<file path="config.mk">
export PLATFORM = ihp-sg13g2
export DESIGN_NAME = lzc_norm_pipe
export DESIGN_NICKNAME = d
export VERILOG_FILES = /design/src/rtl/fp_norm_pkg.sv /design/src/rtl/lzc_tree.sv /design/src/rtl/lzc_norm_pipe.sv
export SDC_FILE = /design/constraint.sdc
export NUM_CORES = 1
export LEC_CHECK = 0
export BUFFER_PORTS_ARGS = -buffer_cell sg13g2_buf_2
export CAP_MARGIN = 15
export CORE_AREA = 25 25 186 189
export CTS_BUF_LIST = sg13g2_buf_2
export CTS_CLUSTER_DIAMETER = 100
export DETAILED_ROUTE_END_ITERATION = 8
export DIE_AREA = 0 0 211 214
export GPL_ROUTABILITY_DRIVEN = 0
export PLACE_DENSITY = 0.61
export SYNTH_ARGS = -nofsm -noshare
export SYNTH_HDL_FRONTEND = slang
export SYNTH_SLANG_ARGS = --single-unit
</file>
<file path="constraint.sdc">
create_clock -name clk -period 2.6 [get_ports clk]
set_clock_uncertainty 0.05 [all_clocks]
set_input_delay 0.13 -clock clk [delete_from_list [all_inputs] [get_ports clk]]
set_output_delay 0.13 -clock clk [all_outputs]
set_load 0.02 [all_outputs]
</file>
<file path="src/rtl/fp_norm_pkg.sv">
// fp_norm_pkg: shared defaults, flag bundle and shift-count width helper for the normaliser
package fp_norm_pkg;
  localparam int DEF_WIDTH = 25;
  localparam int DEF_EXP_W = 8;
  typedef struct packed {
    logic rshift;
    logic sticky;
    logic zero;
    logic denorm;
    logic ovf;
  } flags_t;
  function automatic int cnt_w(input int w);
    return $clog2(w);
  endfunction
endpackage

</file>
<file path="src/rtl/lzc_tree.sv">
// lzc_tree: recursive combinational leading-zero counter with all-zero flag
module lzc_tree #(
  parameter int N = 24,
  parameter int CW = (N > 1) ? $clog2(N) : 1
) (
  input  logic [N-1:0]  d,
  output logic [CW-1:0] cnt,
  output logic          zero
);
  if (N == 1) begin : g_leaf
    assign cnt = '0;
    assign zero = ~d[0];
  end else begin : g_node
    localparam int H = 1 << (CW - 1);
    localparam int L = N - H;
    localparam int HW = (H > 1) ? $clog2(H) : 1;
    localparam int LW = (L > 1) ? $clog2(L) : 1;
    logic [HW-1:0] hc;
    logic [LW-1:0] lc;
    logic hz, lz;
    lzc_tree #(.N(H)) u_hi (.d(d[N-1 -: H]), .cnt(hc), .zero(hz));
    lzc_tree #(.N(L)) u_lo (.d(d[L-1:0]), .cnt(lc), .zero(lz));
    assign zero = hz & lz;
    assign cnt = hz ? CW'(H) + CW'(lc) : CW'(hc);
  end
endmodule

</file>
<file path="src/rtl/lzc_norm_pipe.sv">
// lzc_norm_pipe: two-stage valid/ready significand normaliser with carry, subnormal and zero handling
module lzc_norm_pipe
  import fp_norm_pkg::*;
#(
  parameter int WIDTH = DEF_WIDTH,
  parameter int EXP_W = DEF_EXP_W,
  parameter int CNT_W = cnt_w(WIDTH)
) (
  input  logic             clk,
  input  logic             rst_n,
  input  logic             in_valid,
  output logic             in_ready,
  input  logic [WIDTH-1:0] in_mant,
  input  logic [EXP_W-1:0] in_exp,
  output logic             out_valid,
  input  logic             out_ready,
  output logic [WIDTH-1:0] out_mant,
  output logic [EXP_W-1:0] out_exp,
  output logic [CNT_W-1:0] out_shift,
  output logic             out_rshift,
  output logic             out_sticky,
  output logic             out_zero,
  output logic             out_denorm,
  output logic             out_ovf
);
  localparam int LW = $clog2(WIDTH - 1);
  localparam int MW = (EXP_W > CNT_W ? EXP_W : CNT_W) + 1;
  logic             s1_valid, s1_carry, s1_zero, s2_adv, normal, lz_zero;
  logic [LW-1:0]    lz_cnt;
  logic [CNT_W-1:0] s1_lz, shift_n;
  logic [WIDTH-1:0] s1_mant, mant_n;
  logic [EXP_W-1:0] s1_exp, exp_n;
  logic [MW-1:0]    lz_m, exp_m, lsh_m;
  flags_t           flags_n, flags_q;
  lzc_tree #(.N(WIDTH - 1)) u_lzc (.d(in_mant[WIDTH-2:0]), .cnt(lz_cnt), .zero(lz_zero));
  assign s2_adv = ~out_valid | out_ready;
  assign in_ready = ~s1_valid | s2_adv;
  assign {out_rshift, out_sticky, out_zero, out_denorm, out_ovf} = flags_q;
  always_comb begin
    lz_m = MW'(s1_lz);
    exp_m = MW'(s1_exp);
    normal = lz_m < exp_m;
    lsh_m = normal ? lz_m : (exp_m == '0 ? '0 : exp_m - 1'b1);
    shift_n = (s1_carry | s1_zero) ? '0 : CNT_W'(lsh_m);
    mant_n = s1_zero ? '0 : s1_carry ? s1_mant >> 1 : s1_mant << shift_n;
    exp_n = s1_zero ? '0 : s1_carry ? s1_exp + 1'b1 : normal ? s1_exp - EXP_W'(s1_lz) : '0;
    flags_n.rshift = s1_carry;
    flags_n.sticky = s1_carry & s1_mant[0];
    flags_n.zero = s1_zero;
    flags_n.denorm = ~s1_carry & ~s1_zero & ~normal;
    flags_n.ovf = s1_carry & (&exp_n);
  end
  always_ff @(posedge clk or negedge rst_n) begin
    if (!rst_n) begin
      s1_valid <= 1'b0;
      s1_carry <= 1'b0;
      s1_zero <= 1'b0;
      s1_lz <= '0;
      s1_mant <= '0;
      s1_exp <= '0;
    end else begin
      if (in_ready) s1_valid <= in_valid;
      if (in_valid & in_ready) begin
        s1_carry <= in_mant[WIDTH-1];
        s1_zero <= lz_zero & ~in_mant[WIDTH-1];
        s1_lz <= CNT_W'(lz_cnt);
        s1_mant <= in_mant;
        s1_exp <= in_exp;
      end
    end
  end
  always_ff @(posedge clk or negedge rst_n) begin
    if (!rst_n) begin
      out_valid <= 1'b0;
      out_mant <= '0;
      out_exp <= '0;
      out_shift <= '0;
      flags_q <= '0;
    end else begin
      if (s2_adv) out_valid <= s1_valid;
      if (s1_valid & s2_adv) begin
        out_mant <= mant_n;
        out_exp <= exp_n;
        out_shift <= shift_n;
        flags_q <= flags_n;
      end
    end
  end
endmodule

</file>
==> results of run 1 <==
## final timing paths
| path | from | to | slack [ns] | cells past startpoint |
|---|---|---|---|---|
| max in group asynchronous | rst_n | out_mant[16]$_DFFE_PN0P_ | 1.35 | 5 |
| min in group asynchronous | rst_n | s1_mant[13]$_DFFE_PN0P_ | 0.35 | 2 |
| setup reg to reg | s1_exp[3]$_DFFE_PN0P_ | out_mant[18]$_DFFE_PN0P_ | 0.12 | 11 |
| hold reg to reg | out_exp[6]$_DFFE_PN0P_ | out_exp[6]$_DFFE_PN0P_ | 0.24 | 2 |
| hold / removal | out_exp[6]$_DFFE_PN0P_ | out_exp[6]$_DFFE_PN0P_ | 0.24 | 2 |
| setup / recovery | s1_exp[3]$_DFFE_PN0P_ | out_mant[18]$_DFFE_PN0P_ | 0.12 | 11 |
## power by group
part / total [mW] / switching [mW] / internal (mW)
Clock: 0.459 / 0.317 / 0.142
Sequential: 2.19 / 0.158 / 2.03
Combinational: 1.31 / 0.701 / 0.607
Total: 3.95 / 1.18 / 2.78
## area by class of cell
class	instances	area, µm²
clock buffer	17	154.2
clock inverter	12	65.32
fill	1544	13080
inverter	31	168.7
multi-input combinational	509	6303
sequential	84	4119
timing repair buffer	220	2166
## flip-flops by register name (all words and copies together) (netlist names)
| register | cells |
|---|---|
| out_denorm | 1 |
| out_exp | 8 |
| out_mant | 25 |
| out_ovf | 1 |
| out_rshift | 1 |
| out_shift | 5 |
| out_sticky | 1 |
| out_valid | 1 |
| out_zero | 1 |
| s1_carry | 1 |
| s1_exp | 8 |
| s1_lz | 5 |
| s1_mant | 24 |
| s1_valid | 1 |
| s1_zero | 1 |
## cells in the mapped netlist, types with 7 or more instances
master    count
buf_1        56
mux4_1       29
dfrbpq_1     84
buf_8         8
nand2b_1     16
and2_1       20
a221oi_1     18
a22oi_1      27
o21ai_1      56
inv_1        31
buf_2         9
nor2b_1       7
nand3_1      28
mux2_1       67
a21o_1       19
nor3_1       32
a21oi_1      38
nor2_1       37
nor4_1       15
buf_4        13
nand2_1      58
## metrics by stage
| step | instance area, µm² | setup slack [ns] | instances | power, mW |
|---|---|---|---|---|
| global placement | 12120 | 0.2229 | 804 | 3.468 |
| detailed placement | 12120 | 0.1254 | 804 | 3.484 |
| finish | 12980 | 0.1228 | 873 | 3.955 |
| floorplan | 11500 | 0.5998 | 711 | 3.051 |
| global route | 12980 | 0.005187 | 873 | 4.140 |
| CTS | 12950 | 0.1228 | 870 | 3.958 |
## critical path: stages, from the launching register on
cell and delay, ns:
dfrbpq_1 0.25, xnor2_1 0.12, nand4_1 0.19, nor4_2 0.23
a22oi_1 0.19, buf_1 0.11, a221oi_1 0.37, buf_2 0.26
nor2_1 0.11, nor2b_1 0.10, or4_1 0.18, a221oi_1 0.17
## cell usage in the layout, fill, tap and decap left out
cell and instances:
nor4_2 1, nand2b_1 16, a21o_1 19, nand3b_1 2, nand2_1 58, or2_1 5
nor2_1 37, xnor2_1 6, dlygate4sd3_1 37, nand3_1 28, and4_1 3, a22oi_1 27
nand2b_2 1, and2_1 20, nor3_1 32, mux2_1 66, inv_1 43, and3_1 6
or4_1 2, nor3_2 1, mux4_1 29, a221oi_1 18, xor2_1 3, buf_2 110
nor4_1 15, mux2_2 1, nor2b_1 7, a21oi_1 38, o21ai_1 56, dfrbpq_2 2
or3_1 6, nand4_1 6, dfrbpq_1 82, buf_1 86, buf_8 4
## per-layer routing
layer / wire, µm / up-vias / GRT usage (%)
Metal1: - / 2966 / -
Metal2: 12920 / 2924 / 20.12
Metal3: 14170 / 324 / 14.56
Metal4: 2210 / 14 / 0.6482
Metal5: 106 / - / 0
## cell families (layout without fill, tap and decap cells)
kind of cell    after synthesis  count (layout)
compound gates              158             158
xor+xnor                      9               9
buf+inv                     118             280
flops                        84              84
mux                          96              96
simple gates                246             246
## timing repair
item,4_1_cts,5_1_grt
resized for setup,0,4
setup buffers,0,3
endpoints found under the setup margin,0,15
hold buffers,37,0
endpoints found under the hold margin,42,0
==> impl_metrics.env, run 1 <==
export IMPL_utilization_pct=49.80
export IMPL_tightestPinTransition_ns=0.4217
export IMPL_drt_pass1_iterations=5
export IMPL_period_needed_ns=2.477
export IMPL_cp_end_kind="register"
export IMPL_cts_htree_levels=4
export IMPL_route_final_wire_length_um=29410
export IMPL_period_share_pct=95.28
export IMPL_setup_tns_ns=0
export IMPL_die_height_um=214
export IMPL_arrival_ns=2.62
export IMPL_antenna_cells=0
export IMPL_drive_above_1_share_pct=13.75
export IMPL_failed_checks="max-fanout violations"
export IMPL_cp_required_ns=2.74
export IMPL_relSlewSlack_pct=83.18
export IMPL_dpl_hpwl_um=23280
export IMPL_syn_num_nets=748
export IMPL_final_antenna_net_count=0
export IMPL_fin_nets=900
export IMPL_wl_per_cell_um=33.69
export IMPL_vias_per_cell=7.134
export IMPL_setup_violations=0
export IMPL_grt_max_degree=17
export IMPL_drc=0
export IMPL_synth_compound_area_share_pct=14.34
export IMPL_start_kind="register"
export IMPL_yosysWarningCount=1
export IMPL_cts_buffers=17
export IMPL_cts_tree="done"
export IMPL_p_per_area_nw_per_um2=304.8
export IMPL_synth_comb_area_leader="multiplexers"
export IMPL_synthMuxAreaShare_pct=20.19
export IMPL_timing_hold_violations_final=0
export IMPL_grtUsageTotal_pct=8.662
export IMPL_fanout_violations=1
export IMPL_cts_root_buf="buf_2"
export IMPL_vias=6228
export IMPL_synthCells=711
export IMPL_final_max_slew_viol_count=0
export IMPL_status="finished, violations left"
export IMPL_worstPathMaxFanout=8
export IMPL_synth_distinct_cells=34
export IMPL_die_area_um2=45150
export IMPL_grt_pass1_wl_um=44880
export IMPL_yosys_area_top_type="dfrbpq_1"
export IMPL_row_count=43
export IMPL_syn2layout_area_growth_pct=12.88
export IMPL_maxCapViolCount=0
export IMPL_clk_path_buf_depth=2
export IMPL_synthesis_area_um2=11500
export IMPL_initial_core_util_pct=44.12
export IMPL_synth_xor_area_share_pct=1.136
export IMPL_gr_total_overflow=0
export IMPL_yosys_top_cells_area="dfrbpq_1 36%, mux2_1 11%, mux4_1 9.6%"
export IMPL_ios=82
export IMPL_tap_cells=0
export IMPL_clk_pin_slew_ns=0.08
export IMPL_worstSkewPairLatency_ns=0.35
export IMPL_die_w_um=211
export IMPL_ir_worst_vdd_uv=2172
export IMPL_fmax_ghz=0.4037
export IMPL_grt_pass1_vias=6274
export IMPL_fin_hold_ws_ns=0.2426
export IMPL_ys_ff_latch=84
export IMPL_rsz0062_at_grt="no"
export IMPL_synthFlopType="dfrbpq_1"
export IMPL_dr_first_iter_drc_count=589
export IMPL_antenna_found_initial=0
export IMPL_cts_sinks=84
export IMPL_synth_top_area_share_pct=35.80
export IMPL_crit_type="register to register"
export IMPL_core_um2=26060
export IMPL_port_buffers=81
export IMPL_hp_class="register to register"
export IMPL_leakage_nw=882.8
export IMPL_synth_seq_area_share_pct=35.80
export IMPL_avgSynthCellArea_um2=16.17
export IMPL_synthSimpleGateAreaFrac_pct=19.15
Power figures use the tool's default switching activity.
==> run 2: changes to the inputs <==
--- a/config.mk
+++ b/config.mk
@@ -5,7 +5,7 @@
 export SDC_FILE = /design/constraint.sdc
 export NUM_CORES = 1
 export LEC_CHECK = 0
-export BUFFER_PORTS_ARGS = -buffer_cell sg13g2_buf_2
+export BUFFER_PORTS_ARGS = -buffer_cell sg13g2_buf_1
 export CAP_MARGIN = 15
 export CORE_AREA = 25 25 186 189
 export CTS_BUF_LIST = sg13g2_buf_2
==> impl_metrics.env, run 2 (same netlist as run 1, synthesis figures left out) <==
export IMPL_path_cells="nand2b_2 -> nand4_1 -> nor4_2 -> a22oi_1 -> buf_2 -> a221oi_1 -> buf_2 -> mux4_1 -> nor3_1 -> nor4_1 -> a21o_1"
export IMPL_layout_common_cells="166 x buf_1, 84 x dfrbpq_1, 67 x mux2_1"
export IMPL_cts_sinks=84
export IMPL_die_w_um=211
export IMPL_tightestPinTransition_ns=0.5280
export IMPL_fin_ws_ns=0.1307
export IMPL_grt_max_degree=17
export IMPL_clk_path_buf_depth=2
export IMPL_ios=82
export IMPL_rsz0062_at_grt="no"
export IMPL_largest_reg_flops=25
export IMPL_hp_class="input port to asynchronous set/reset pin"
export IMPL_cts_tree="done"
export IMPL_syn2layout_area_growth_pct=11.71
export IMPL_relSlewSlack_pct=78.94
export IMPL_cp_slowest_cell="a221oi_1"
export IMPL_vias=6232
export IMPL_cpPeakStageDelay_ns=0.46
export IMPL_die_area_um2=45150
export IMPL_antenna_found_initial=0
export IMPL_ir_worst_vdd_uv=2908
export IMPL_row_count=43
export IMPL_timing_hold_violations_final=0
export IMPL_fmax_ghz=0.4050
export IMPL_fanout_violations=1
export IMPL_cp_end_kind="register"
export IMPL_port_buffers=81
export IMPL_clk_pin_slew_ns=0.08
export IMPL_core_um2=26060
export IMPL_maxCapViolCount=0
export IMPL_route_final_wire_length_um=29240
export IMPL_p_per_area_nw_per_um2=304.4
export IMPL_final_max_slew_viol_count=0
export IMPL_drc=0
export IMPL_drt_pass1_iterations=5
export IMPL_grtUsageTotal_pct=8.540
export IMPL_drive_above_1_share_pct=4.243
export IMPL_final_antenna_net_count=0
export IMPL_cts_root_buf="buf_2"
export IMPL_final_common_cell="buf_1"
export IMPL_grt_pass1_vias=6266
export IMPL_arrival_ns=2.66
export IMPL_antenna_cells=0
export IMPL_failed_checks="max-fanout violations"
export IMPL_gr_total_overflow=0
export IMPL_status="finished, violations left"
export IMPL_tap_cells=0
export IMPL_regMostFlops="out_mant"
export IMPL_dpl_hpwl_um=23060
export IMPL_start_kind="register"
export IMPL_cts_htree_levels=4
export IMPL_setup_tns_ns=0
export IMPL_dr_first_iter_drc_count=512
export IMPL_vias_per_cell=7.147
export IMPL_initial_core_util_pct=44.12
export IMPL_period_share_pct=94.97
export IMPL_setup_violations=0
export IMPL_reg2reg_slack_ns=0.13
export IMPL_cp_required_ns=2.79
export IMPL_worstSkewPairLatency_ns=0.35
export IMPL_die_height_um=214
export IMPL_dp_slack_ns=0.1713
export IMPL_crit_type="register to register"
export IMPL_period_needed_ns=2.469
export IMPL_leakage_nw=883.7
export IMPL_grt_pass1_wl_um=44160
export IMPL_top_regs="out_mant (25), s1_mant (24)"
export IMPL_crit_top_cell="buf_2"
export IMPL_worstPathMaxFanout=8
export IMPL_cts_buffers=17
export IMPL_wl_per_cell_um=33.54
export IMPL_fin_nets=899
[run 2: changes by cell type in the layout (fill, tap and decap cells not counted), sizes merged]
cell and delta:
dlygate4sd3 -1
[run 2: metal layers]
metal,vias up,wire length (µm),global-route usage [%]
Metal5,-,219,0.09957
Metal4,18,2046,0.6777
Metal3,311,13710,14.03
Metal2,2936,13270,20.08
Metal1,2967,-,-
[run 2: stage by stage]
stage                     util [%]  cells  hold WS (ns)  power, mW  area (µm²)
after floorplan                  -    711        0.1768      3.051       11500
after global placement       46.11    805        0.2193      3.425       12020
after detailed placement     46.11    805        0.2245      3.446       12020
after CTS                    49.21    870        0.2457      3.920       12820
after global routing         49.28    872        0.2242      4.096       12840
final                        49.28    872        0.2226      3.909       12840
[run 2: layout make-up]
class | instances | area, µm²
Clock buffer | 17 | 154.2
Clock inverter | 12 | 65.32
Fill cell | 1559 | 13220
Inverter | 31 | 168.7
Multi-Input combinational cell | 509 | 6301
Sequential cell | 84 | 4115
Timing Repair Buffer | 219 | 2038
[run 2: what timing repair did]
action	in CTS	in global routing
hold endpoints to repair	36	0
hold buffers	36	0
gates resized for setup	0	1
endpoints found under the setup margin	0	9
setup buffers	0	2
[run 2: path summary, 6_finish.rpt]
check / startpoint / endpoint / cells after the start
min: rst_n / s1_mant[1]$_DFFE_PN0P_ / 2
max in group asynchronous: rst_n / s1_exp[2]$_DFFE_PN0P_ / 4
min reg2reg: out_mant[2]$_DFFE_PN0P_ / out_mant[2]$_DFFE_PN0P_ / 2
min in group clk: out_mant[2]$_DFFE_PN0P_ / out_mant[2]$_DFFE_PN0P_ / 2
max reg2reg: s1_lz[2]$_DFFE_PN0P_ / out_mant[11]$_DFFE_PN0P_ / 11
max: s1_lz[2]$_DFFE_PN0P_ / out_mant[11]$_DFFE_PN0P_ / 11
[run 2: critical path, delay by kind of cell, from the launching register on]
kind            cells  cell delay (ns)
simple gates        5             0.78
compound gates      3             0.72
buf+inv             2             0.40
flops               1             0.29
mux                 1             0.14
[run 2: where the power goes]
group / switching (mW) / total, mW / internal, mW
Clock: 0.315 / 0.458 / 0.142
Sequential: 0.153 / 2.18 / 2.03
Combinational: 0.696 / 1.27 / 0.574
